===== src/rtl/sv_host.sv =====
// Host-side command sequencer: turns block/start/run commands into 32-bit core
// bus accesses and waits for the core's completion interrupt.
//
// state    | meaning
// IDLE     | ready for a command
// WRITE    | issuing 8 word writes of the latched block
// READ     | issuing 8 pipelined word reads, capturing d_i one cycle later
// SET      | single write of the start address to 0x80
// RUN      | single write to 0x00 to kick the core
// WAIT_IRQ | counting cycles until irq_i or timeout
// RESP     | one-cycle response pulse
module sv_host #(
    parameter int ADDR_SIZE  = 32,
    parameter int DATA_SIZE  = 32,
    parameter int BLOCK_SIZE = 256,
    parameter int TIMEOUT    = 100000
) (
    input  logic                  clk,
    input  logic                  areset,
    input  logic                  cmd_valid_i,
    output logic                  cmd_ready_o,
    input  logic [1:0]            cmd_op_i,
    input  logic [2:0]            cmd_bank_i,
    input  logic [BLOCK_SIZE-1:0] cmd_data_i,
    output logic                  rsp_valid_o,
    output logic                  rsp_err_o,
    output logic [BLOCK_SIZE-1:0] rsp_data_o,
    output logic [ADDR_SIZE-1:0]  a_o,
    output logic                  c_o,
    output logic                  w_o,
    output logic [2:0]            s_o,
    output logic [DATA_SIZE-1:0]  d_o,
    input  logic [DATA_SIZE-1:0]  d_i,
    input  logic                  core_ready_i,
    input  logic                  irq_i
);

    typedef enum logic [2:0] {
        S_IDLE,
        S_WRITE,
        S_READ,
        S_SET,
        S_RUN,
        S_WAIT_IRQ,
        S_RESP
    } state_t;

    localparam logic [1:0] OP_WRITE = 2'd0;
    localparam logic [1:0] OP_READ  = 2'd1;
    localparam logic [1:0] OP_SET   = 2'd2;
    localparam logic [1:0] OP_RUN   = 2'd3;

    state_t                  state;
    state_t                  state_next;
    logic [2:0]              bank_q;
    logic [BLOCK_SIZE-1:0]   data_q;
    logic [3:0]              idx;
    logic                    rd_pend;
    logic [2:0]              cap_idx;
    logic [31:0]             cnt;
    logic                    err_q;
    logic                    err_next;
    logic [BLOCK_SIZE-1:0]   rsp_data_q;
    logic                    accept;
    logic [31:0]             wr_word;

    assign accept      = cmd_valid_i && (state == S_IDLE);
    assign cmd_ready_o = (state == S_IDLE);
    assign rsp_valid_o = (state == S_RESP);
    assign rsp_err_o   = (state == S_RESP) && err_q;
    assign rsp_data_o  = rsp_data_q;
    assign s_o         = 3'd2;
    assign wr_word     = data_q[32*idx[2:0] +: 32];

    always_ff @(posedge clk or negedge areset) begin
        if (!areset) begin
            state <= S_IDLE;
        end else begin
            state <= state_next;
        end
    end

    always_comb begin
        state_next = state;
        err_next   = 1'b0;
        c_o        = 1'b0;
        w_o        = 1'b0;
        a_o        = '0;
        d_o        = '0;
        case (state)
            S_IDLE: begin
                if (cmd_valid_i) begin
                    case (cmd_op_i)
                        OP_WRITE: begin
                            // Banks 0 and 7 are not writable; answer with an error, no bus traffic.
                            if (cmd_bank_i == 3'd0 || cmd_bank_i == 3'd7) begin
                                state_next = S_RESP;
                                err_next   = 1'b1;
                            end else begin
                                state_next = S_WRITE;
                            end
                        end
                        OP_READ:  state_next = S_READ;
                        OP_SET:   state_next = S_SET;
                        default:  state_next = S_RUN;
                    endcase
                end
            end
            S_WRITE: begin
                if (core_ready_i) begin
                    c_o = 1'b1;
                    w_o = 1'b1;
                    a_o = ADDR_SIZE'({bank_q, 3'b000, idx[2:0], 2'b00});
                    d_o = DATA_SIZE'(wr_word);
                    if (idx == 4'd7) begin
                        state_next = S_RESP;
                    end
                end
            end
            S_READ: begin
                if (idx < 4'd8) begin
                    if (core_ready_i) begin
                        c_o = 1'b1;
                        a_o = ADDR_SIZE'({bank_q, 3'b000, idx[2:0], 2'b00});
                    end
                end else if (rd_pend) begin
                    // Last word lands this cycle.
                    state_next = S_RESP;
                end
            end
            S_SET: begin
                if (core_ready_i) begin
                    c_o        = 1'b1;
                    w_o        = 1'b1;
                    a_o        = ADDR_SIZE'(8'h80);
                    d_o        = DATA_SIZE'({24'b0, data_q[7:0]});
                    state_next = S_RESP;
                end
            end
            S_RUN: begin
                if (core_ready_i) begin
                    c_o        = 1'b1;
                    w_o        = 1'b1;
                    state_next = S_WAIT_IRQ;
                end
            end
            S_WAIT_IRQ: begin
                if (irq_i) begin
                    state_next = S_RESP;
                end else if (cnt == 32'(TIMEOUT - 1)) begin
                    state_next = S_RESP;
                    err_next   = 1'b1;
                end
            end
            S_RESP: begin
                state_next = S_IDLE;
            end
            default: begin
                state_next = S_IDLE;
            end
        endcase
    end

    always_ff @(posedge clk or negedge areset) begin
        if (!areset) begin
            bank_q     <= '0;
            data_q     <= '0;
            idx        <= '0;
            rd_pend    <= 1'b0;
            cap_idx    <= '0;
            cnt        <= '0;
            err_q      <= 1'b0;
            rsp_data_q <= '0;
        end else begin
            if (accept) begin
                bank_q  <= cmd_bank_i;
                data_q  <= cmd_data_i;
                idx     <= '0;
                cnt     <= '0;
                rd_pend <= 1'b0;
            end
            if (c_o && (state == S_WRITE || state == S_READ)) begin
                idx <= idx + 4'd1;
            end
            if (state == S_READ) begin
                rd_pend <= c_o;
                if (c_o) begin
                    cap_idx <= idx[2:0];
                end
                if (rd_pend) begin
                    rsp_data_q[32*cap_idx +: 32] <= d_i[31:0];
                end
            end
            if (state == S_WAIT_IRQ && state_next == S_WAIT_IRQ) begin
                cnt <= cnt + 32'd1;
            end
            if (state_next == S_RESP && state != S_RESP) begin
                err_q <= err_next;
            end
        end
    end

endmodule

===== config.mk =====
export PLATFORM = asap7
export DESIGN_NAME = sv_host
export DESIGN_NICKNAME = d
export VERILOG_FILES = /design/src/rtl/sv_host.sv
export SDC_FILE = /design/constraint.sdc
export NUM_CORES = 1
export LEC_CHECK = 0
export BUFFER_PORTS_ARGS = -buffer_cell BUFx2_ASAP7_75t_R
export CAP_MARGIN = 20
export CORE_MARGIN = 0.5
export CORE_UTILIZATION = 35
export CORNER = WC
export DETAILED_ROUTE_END_ITERATION = 6
export GPL_ROUTABILITY_DRIVEN = 1
export PLACE_DENSITY = 0.56
export SLEW_MARGIN = 20
export SYNTH_ARGS = -nofsm -noshare
export SYNTH_HDL_FRONTEND = slang
export SYNTH_SLANG_ARGS = --single-unit

===== constraint.sdc =====
# times in ps, capacitances in fF
create_clock -name clk -period 670 [get_ports clk]
set_input_delay 33.5 -clock clk [delete_from_list [all_inputs] [get_ports clk]]
set_output_delay 33.5 -clock clk [all_outputs]
set_load 2 [all_outputs]

==> results of run 1 <==
[kinds of logic after synthesis]
logic type,Yosys count,synth area share
AND/OR/NAND/NOR,894,0.201
AO/OA/AOI/OAI,724,0.173
other,2,0.000221
buffers and inverters,654,0.0890
flip-flops,559,0.536
[registers in the layout (all words and copies together), names as in the netlist]
register    flops
data_q        256
cnt            32
rsp_data_o    256
state           3
rd_pend         1
cap_idx         3
idx             4
bank_q          3
err_q           1
[cells in the mapped netlist, drive strengths merged]
cell type and n:
TIELO 1, OA21 14, OAI21 4, AND4 12
OA31 1, OR5 12, AO21 550, OR4 19
NOR3 1, DFFASRHQN 559, AND2 139, OAI22 2
BUF 219, AOI21 3, NAND3 1, INV 435
OR3 87, AO22 1, AND3 55, AND5 8
TIEHI 1, AO32 10, OR2 7, NAND2 140
OA211 138, NOR2 413, AOI211 1
[worst max path at each step]
stage	to	slack, ps	cells past startpoint
3_5_place_dp	cnt[30]	85	6
2_1_floorplan	cnt[22]	127	8
5_1_grt	d_o[7]	-8	5
4_1_cts	d_o[23]	0.3	6
3_3_place_gp	cnt[30]	87	6
6_report	d_o[7]	23	5
[power groups by stage]
stage | combinational [W] | sequential, W | clock [W]
finish | 0.00179 | 0.00134 | 0.000620
global route | 0.00189 | 0.00136 | 0.000652
CTS | 0.00176 | 0.00134 | 0.000626
detailed placement | 0.00155 | 0.00135 | 0
global placement | 0.00155 | 0.00135 | 0
floorplan | 0.00120 | 0.00133 | 0
[per-layer routing]
layer  share of wire  vias up
M2              0.37    18500
M3              0.47     2360
M7                 0        -
M6                 0        0
M5             0.028        2
M4              0.13      363
M1                 -    12600
[cell usage in the layout (no fill, tap or decap), drive strengths merged, types with 2 or more instances in the layout]
cell type and n:
OAI21 4, BUF 1726, OA211 138, CKINVDC 2, OR5 12, OR3 87
AND4 12, AND3 55, OA21 14, TIEHI 560, AND2 139, AO21 550
NAND2 140, AO32 10, OAI22 2, DFFASRHQN 559, INV 446, OR2 7
AND5 8, OR4 19, TIELO 27, AOI21 3, NOR2 413
[critical path, cell delays in order (launching register included)]
cell and delay (ps):
DFFASRHQNx1 118, BUFx5 98, OA211x2 94, OR3x1 55
AO32x1 52, BUFx2 40
[stage by stage]
stage,utilization,cells
finish,0.493,5249
global route,0.493,5249
CTS,0.481,5079
detailed placement,0.413,4167
global placement,0.413,4167
floorplan,-,3418
[timing repair]
action	4_1_cts	5_1_grt
hold endpoints to repair	578	156
pin swaps	0	0
endpoints found under the setup margin	18	30
gates cloned	0	1
hold buffers	848	164
[area by class of cell]
class,instances,area [um2],area share
clock buffer,51,13.2,0.0239
clock inverter,13,1.60,0.00290
inverter,435,19.1,0.0345
multi-input combinational,1618,148,0.267
sequential,559,212,0.383
tap,311,9.07,0.0164
tie,587,25.7,0.0463
timing repair buffer,1675,125,0.226
==> flow_summary.yaml, run 1 <==
outcome:
  status: "finished, final reports clean"
power:
  p_int_w: 0.00241
  leakage_nw: 5920
  pwr-share-seq: 0.358
  power.switching_w: 0.00134
  vdd_ir_drop_max_mv: 2.14
  power_frac_comb: 0.477
  p_total_w: 0.00376
  netSwitchingFraction: 0.357
  powerDensity_nw_per_um2: 6780
  clkPwrFrac: 0.165
global_route:
  first_global_vias: 29300
  grt_max_degree: 78
  m4_usage: 0.0408
  grt_usage: 0.112
  grt_overflow_total: 0
  grt_pass1_wl_mm: 16.8
  grt_util_m3: 0.218
  busiest_layer: "M2"
  grt_use_m2: 0.273
setup_path:
  cp-start-kind: "flip-flop"
  critical_path_arrival_ps: 613
  cp.required_ps: 637
  r2r_cells: 6
  criticalPathCategory: "reg -> out"
  r2r_end: "cnt[30]"
  r2r_start: "cnt[0]"
  crit_path_end_kind: "output port"
  critPathLaunch: "idx[1]"
  r2r_slack_ps: 74
  cp_max_fo: 66
floorplan:
  die_h_um: 34.6
  dieArea_um2: 1200
  initial_core_util: 0.352
  pin_count: 626
  fp.dieW_um: 34.6
  fp.coreArea_um2: 1120
  rows: 124
routing:
  drt_pass1_iterations: 4
  wl_mm: 11.6
  ant_nets: 0
  m2_length_mm: 4.32
  routed-wl-m3_mm: 5.45
  drc_errors: 0
  vias: 33800
  viasPerCell: 6.45
  m4_length_mm: 1.54
  first_iter_violations: 942
  wl_per_cell_um: 2.22
placed_design:
  io_buffers: 597
  hpwlAfterDp_mm: 7.82
  place_ws_ps: 84.5
  place.gp.congestion: 0.586
  placed_area_um2: 463
min_path:
  min-delay-start: "cmd_data_i[80]"
  worstHoldPathType: "in -> reg"
  min_to: "data_q[80]"
  worstHoldPathCells: 5
timing:
  maxSlewHeadroom: 0.236
  final.period_utilization: 0.965
  setup_violations: 0
  hold_violations: 0
  fin_ws_ps: 23.4
  max_freq_mhz: 1550
  fin_hold_ws_ps: 9.38
  tightest_slew_ps: 244
  slew_violations: 0
  rsz0062_at_grt: "yes"
  setup_tns_ps: 0
  skew_ps: 14.0
  layout_min_cycle_time_ps: 647
yosys:
  synth_cell_type_count: 33
  ys_warn_count: 1
  ys_ff_latch: 559
  syn_avg_cell_area_um2: 0.139
  yosysTopAreaCellShare: 0.536
  syn_area_um2: 395
  syn_inst: 2833
  synth_area_leaders: "DFFASRHQNx1 (54%), AO21x1 (12%), NOR2x1 (9.1%)"
  yosysSeqAreaShare: 0.536
  yosysTopAreaCell: "DFFASRHQNx1"
clock_network:
  cts_tree: "done"
  clock_sinks: 559
  clkTransAtPathRegs_ps: 23
  h-tree-depth: 2
  cts_max_path_buffers: 3
  root_buffer: "BUFx8"
  worstSkewPairLatency_ps: 138
  cts_buffers: 36
  postCtsSetupRepairBufs: 0
final_layout:
  layout-drive-gt1-share: 0.415
  nFillCells: 5868
  area_growth_syn_to_layout_pct: 40.2
  stdcell_area_um2: 554
  antennaDiodeCount: 0
  nNetsFinal: 5210
run:
  drv_cap: 0
Power figures use the tool's default switching activity.
==> run 2: changes to the inputs <==
--- a/config.mk
+++ b/config.mk
@@ -7,7 +7,7 @@
 export LEC_CHECK = 0
 export BUFFER_PORTS_ARGS = -buffer_cell BUFx2_ASAP7_75t_R
 export CAP_MARGIN = 20
-export CORE_MARGIN = 0.5
+export CORE_ASPECT_RATIO = 1.5
 export CORE_UTILIZATION = 35
 export CORNER = WC
 export DETAILED_ROUTE_END_ITERATION = 6
==> flow_summary.yaml, run 2 (same netlist as run 1, synthesis figures left out) <==
timing:
  skew_ps: 19.3
  slew_violations: 0
  max_freq_mhz: 1560
  tightest_slew_ps: 239
  final.period_utilization: 0.959
  maxSlewHeadroom: 0.252
  setup_violations: 0
  rsz0062_at_grt: "no"
  layout_min_cycle_time_ps: 643
  hold_violations: 0
  fin_ws_ps: 27.4
clock_network:
  clkTransAtPathRegs_ps: 26
  clock_sinks: 559
  worstSkewPairLatency_ps: 158
  h-tree-depth: 1
  root_buffer: "BUFx8"
  cts_max_path_buffers: 3
  cts_tree: "done"
  cts_buffers: 31
power:
  powerDensity_nw_per_um2: 6670
  leakage_nw: 6110
  vdd_ir_drop_max_mv: 4.32
run:
  drv_cap: 0
routing:
  drc_errors: 0
  first_iter_violations: 737
  ant_nets: 0
  wl_per_cell_um: 2.26
  wl_mm: 12.4
  drt_pass1_iterations: 4
  vias: 34600
  viasPerCell: 6.32
floorplan:
  dieArea_um2: 1270
  pin_count: 626
  initial_core_util: 0.352
  fp.coreArea_um2: 1120
  rows: 152
  die_h_um: 43.2
  fp.dieW_um: 29.4
final_layout:
  stdcell_area_um2: 568
  final_cell_mix: "BUFx2 (1788), TIEHIx1 (560), DFFASRHQNx1 (559), AO21x1 (548), INVx1 (433)"
  nNetsFinal: 5371
  antennaDiodeCount: 0
  utilization: 0.505
  instances_no_fill: 5479
  layout-drive-gt1-share: 0.434
  area_growth_syn_to_layout_pct: 43.7
  final_common_cell: "BUFx2"
placed_design:
  placed_cells: 4254
  place_ws_ps: 83.1
  place.gp.congestion: 0.569
  io_buffers: 597
  placed_area_um2: 467
  hpwlAfterDp_mm: 8.48
setup_path:
  cp-start-kind: "flip-flop"
  cp.required_ps: 637
  cp_max_fo: 9
  criticalPathCategory: "reg -> out"
  critical_path_arrival_ps: 609
  crit_path_end_kind: "output port"
min_path:
  worstHoldPathType: "in -> reg"
global_route:
  grt_pass1_wl_mm: 17.6
  grt_max_degree: 88
  grt_overflow_total: 0
  first_global_vias: 29800
  grt_usage: 0.110
outcome:
  status: "finished, final reports clean"
-- run 2: changes by cell type in the layout (fill, tap and decap cells not counted), moves of 3 or more --
cell    change
BUFx2     +154
BUFx6f     +11
BUFx10      -6
BUFx3       -6
BUFx8       -4
INVx5       +4
BUFx4f      +3
INVx3       +3
-- run 2: critical path, stage by stage (launching register included) --
cell and delay (ps):
DFFASRHQNx1 109, INVx1 44, BUFx4f 47, BUFx4f 42, NAND2x1 16, OA211x2 54
OR3x1 53, AO32x1 47, BUFx2 39
-- run 2: through the flow --
step	total power (W)	hold WS [ps]	TNS (ps)
after global placement	0.00291	55.4	0
after floorplan	0.00253	5.25	0
after detailed placement	0.00292	53.4	0
after global routing	0.00393	0.398	0
final	0.00379	9.58	0
after CTS	0.00374	-77.0	-39.6
-- run 2: layout make-up --
| class | instances | area, um2 |
|---|---|---|
| Multi-Input combinational cell | 1618 | 148 |
| Clock buffer | 34 | 10.1 |
| Clock inverter | 24 | 3.41 |
| Tap cell | 381 | 11.1 |
| Timing Repair Buffer | 1841 | 138 |
| Sequential cell | 559 | 212 |
| Tie cell | 587 | 25.7 |
| Inverter | 435 | 19.1 |
| Fill cell | 5871 | 556 |
-- run 2: path summary, 6_finish.rpt --
kind / start / end / slack [ps] / depth (start not counted)
worst min register to register: data_q[233] / data_q[233] / 101 / 2
worst min-delay path: cmd_data_i[84] / data_q[84] / 10 / 6
worst max register to register: cnt[1] / cnt[30] / 66 / 6
min in group asynchronous: areset / cnt[5] / 33 / 7
worst max-delay path: idx[0] / d_o[7] / 27 / 8
max in group asynchronous: areset / rsp_data_o[72] / 360 / 10
-- run 2: what timing repair did --
item                       4_1_cts  5_1_grt
hold endpoints to repair       722      202
hold buffers                   863      297
cloned                           0        0
setup endpoints to repair       30       35
pin swaps                        0        0
setup buffers                    1        0
-- run 2: where the power goes --
| group | leakage, nW | switching [W] | total, W | internal (W) |
|---|---|---|---|---|
| Clock | 258 | 0.000295 | 0.000564 | 0.000270 |
| Combinational | 4660 | 0.000881 | 0.00188 | 0.000996 |
| Sequential | 1190 | 0.000204 | 0.00134 | 0.00114 |
| Total | 6110 | 0.00138 | 0.00379 | 0.00240 |
-- run 2: metal layers --
metal	share of wire	track usage	wire, um
M7	0	0	0
M6	0	0	0
M5	0.021	0.0154	257
M4	0.13	0.0424	1580
M3	0.50	0.232	6160
M2	0.35	0.250	4350
==> run 3: changes to the inputs <==
--- a/config.mk
+++ b/config.mk
@@ -5,6 +5,7 @@
 export SDC_FILE = /design/constraint.sdc
 export NUM_CORES = 1
 export LEC_CHECK = 0
+export ABC_AREA = 1
 export BUFFER_PORTS_ARGS = -buffer_cell BUFx2_ASAP7_75t_R
 export CAP_MARGIN = 20
 export CORE_ASPECT_RATIO = 1.5
@@ -12,7 +13,7 @@
 export CORNER = WC
 export DETAILED_ROUTE_END_ITERATION = 6
 export GPL_ROUTABILITY_DRIVEN = 1
-export PLACE_DENSITY = 0.56
+export PLACE_DENSITY_LB_ADDON = 0.3
 export SLEW_MARGIN = 20
 export SYNTH_ARGS = -nofsm -noshare
 export SYNTH_HDL_FRONTEND = slang
==> flow_summary.yaml, run 3 <==
timing:
  max_freq_mhz: 1560
  skew_ps: 17.7
  fin_hold_ws_ps: 3.30
  maxSlewHeadroom: 0.204
  rsz0062_at_grt: "yes"
  hold_violations: 0
  setup_tns_ps: 0
  final.period_utilization: 0.959
  layout_min_cycle_time_ps: 642
  slew_violations: 0
  fin_ws_ps: 27.6
  tightest_slew_ps: 255
  setup_violations: 0
yosys:
  syn_avg_cell_area_um2: 0.145
  synth_ff_type: "DFFASRHQNx1"
  synth_cell_type_count: 36
  yosysTopAreaCell: "DFFASRHQNx1"
  synth_top_cells_by_count: "NOR2x1 (609), AO21x1 (603), DFFASRHQNx1 (559)"
  ys_warn_count: 1
  yosysMostFrequentCell: "NOR2x1"
  yosysTopAreaCellShare: 0.524
  syn_inst: 2796
  yosysSeqAreaShare: 0.524
  synth_area_leaders: "DFFASRHQNx1 (52%), NOR2x1 (13%), AO21x1 (13%)"
  syn_area_um2: 404
  async_flop_share: 1.00
  ys_ff_latch: 559
clock_network:
  clkTransAtPathRegs_ps: 27
  cts_buffers: 31
  h-tree-depth: 1
  root_buffer: "BUFx8"
  cts_max_path_buffers: 3
  cts_tree: "done"
  worstSkewPairLatency_ps: 155
  clock_sinks: 559
final_layout:
  nNetsFinal: 5367
  utilization: 0.500
  final_common_cell: "BUFx2"
  stdcell_area_um2: 572
  nFillCells: 5555
  area_growth_syn_to_layout_pct: 41.5
  final_cell_mix: "BUFx2 (1822), NOR2x1 (609), AO21x1 (603), TIEHIx1 (560), DFFASRHQNx1 (559)"
  layout-drive-gt1-share: 0.394
  antennaDiodeCount: 0
floorplan:
  dieArea_um2: 1300
  die_h_um: 43.6
  fp.dieW_um: 29.7
  rows: 153
  fp.coreArea_um2: 1140
  initial_core_util: 0.353
  pin_count: 626
global_route:
  grt_max_degree: 74
  first_global_vias: 29700
  grt_usage: 0.107
  grt_pass1_wl_mm: 17.5
  grt_overflow_total: 0
setup_path:
  cp_cell_sequence: "BUFx2 > NOR2x1 > BUFx3 > AO221x1 > OAI21x1 > OAI22x1 > BUFx2"
  r2r_slack_ps: 91
  crit_path_end_kind: "output port"
  cp_max_fo: 33
  r2r_start: "state[1]"
  r2r_cells: 9
  crit_path_top_delay_cell: "DFFASRHQNx1"
  criticalPathCategory: "reg -> out"
  cp-start-kind: "flip-flop"
  critical_path_arrival_ps: 609
  cp.required_ps: 637
  crit_top_cell: "BUFx2"
  r2r_end: "data_q[101]"
  critPathMaxStageDelay_ps: 112
placed_design:
  placed_area_um2: 469
  hpwlAfterDp_mm: 8.38
  place.gp.congestion: 0.571
  place_ws_ps: 118
  io_buffers: 597
routing:
  wl_per_cell_um: 2.29
  ant_nets: 0
  drt_pass1_iterations: 4
  drc_errors: 0
  first_iter_violations: 898
  wl_mm: 12.5
  viasPerCell: 6.33
  vias: 34700
power:
  leakage_nw: 6010
  vdd_ir_drop_max_mv: 2.55
  powerDensity_nw_per_um2: 6460
min_path:
  worstHoldPathType: "in -> async"
outcome:
  status: "finished, final reports clean"
run:
  drv_cap: 0
-- run 3: changes by cell type in the layout (fill, tap and decap cells not counted), sizes merged, moves of 18 or more --
cell   delta
AOI21    +39
AO221    +32
OAI21    +52
AO21     +70
NOR2    +202
INV      -64
OR4      -18
AND4     +28
BUF      +31
AND2    -119
NAND2    -87
AND3     -27
OAI22    +20
OA211   -138
-- run 3: timing repair --
action | CTS | global route
hold buffers | 855 | 343
cloned | 1 | 0
endpoints found under the hold margin | 617 | 404
setup buffers | 5 | 4
endpoints found under the setup margin | 31 | 12
-- run 3: final cells by class --
class	count	area [um2]	share of cell area
multi-input combinational	1648	154	0.270
tie	587	25.7	0.0449
timing repair buffer	1863	139	0.243
sequential	559	212	0.370
clock buffer	43	11.3	0.0198
inverter	378	16.8	0.0294
clock inverter	13	1.78	0.00311
timing repair inverter	1	0.0583	0.000102
tap	383	11.2	0.0195
-- run 3: how the worst max path moves through the flow --
stage | cells past startpoint | slack, ps | startpoint | endpoint
6_report | 7 | 28 | idx[1] | d_o[7]
5_1_grt | 6 | -6 | idx[0] | d_o[5]
4_1_cts | 6 | 4 | state[2] | a_o[3]
3_5_place_dp | 8 | 118 | state[1] | rsp_data_o[90]
3_3_place_gp | 8 | 125 | state[1] | rsp_data_o[90]
2_1_floorplan | 10 | 206 | state[1] | idx[3]
-- run 3: cells by family (layout without fill, tap and decap cells) --
family | after synthesis | in the layout | share of synthesized area
simple gates | 854 | 854 | 0.191
compound gates | 780 | 780 | 0.185
buf+inv | 587 | 2298 | 0.0934
flops | 559 | 559 | 0.524
xor+xnor | 14 | 14 | 0.00556
other cells | 2 | 587 | 0.000216
-- run 3: worst max-delay path: cells and delay by family (launching register included) --
kind                   cells  cell delay [ps]
AOI/OAI and AO/OA          3              140
buffers and inverters      3              161
DFF                        1              112
and+or+nand+nor            1               18
-- run 3: power by group --
group / total [W] / switching, W / internal [W] / leakage [nW]
combinational: 0.00176 / 0.000841 / 0.000916 / 4560
clock: 0.000574 / 0.000284 / 0.000290 / 267
sequential: 0.00136 / 0.000236 / 0.00112 / 1180
total: 0.00370 / 0.00136 / 0.00233 / 6010
-- run 3: metrics by stage --
step | total power [W] | instances
final | 0.00370 | 5475
after CTS | 0.00364 | 5124
after floorplan | 0.00244 | 3381
after global placement | 0.00278 | 4207
after detailed placement | 0.00279 | 4207
after global routing | 0.00383 | 5475
-- run 3: metal layers --
layer	GRT usage	wire [um]	up-vias
M7	0	0	-
M6	0	3	0
M5	0.0225	406	2
M4	0.0335	1560	300
M3	0.219	6160	2624
M2	0.251	4410	18900
M1	-	-	12800
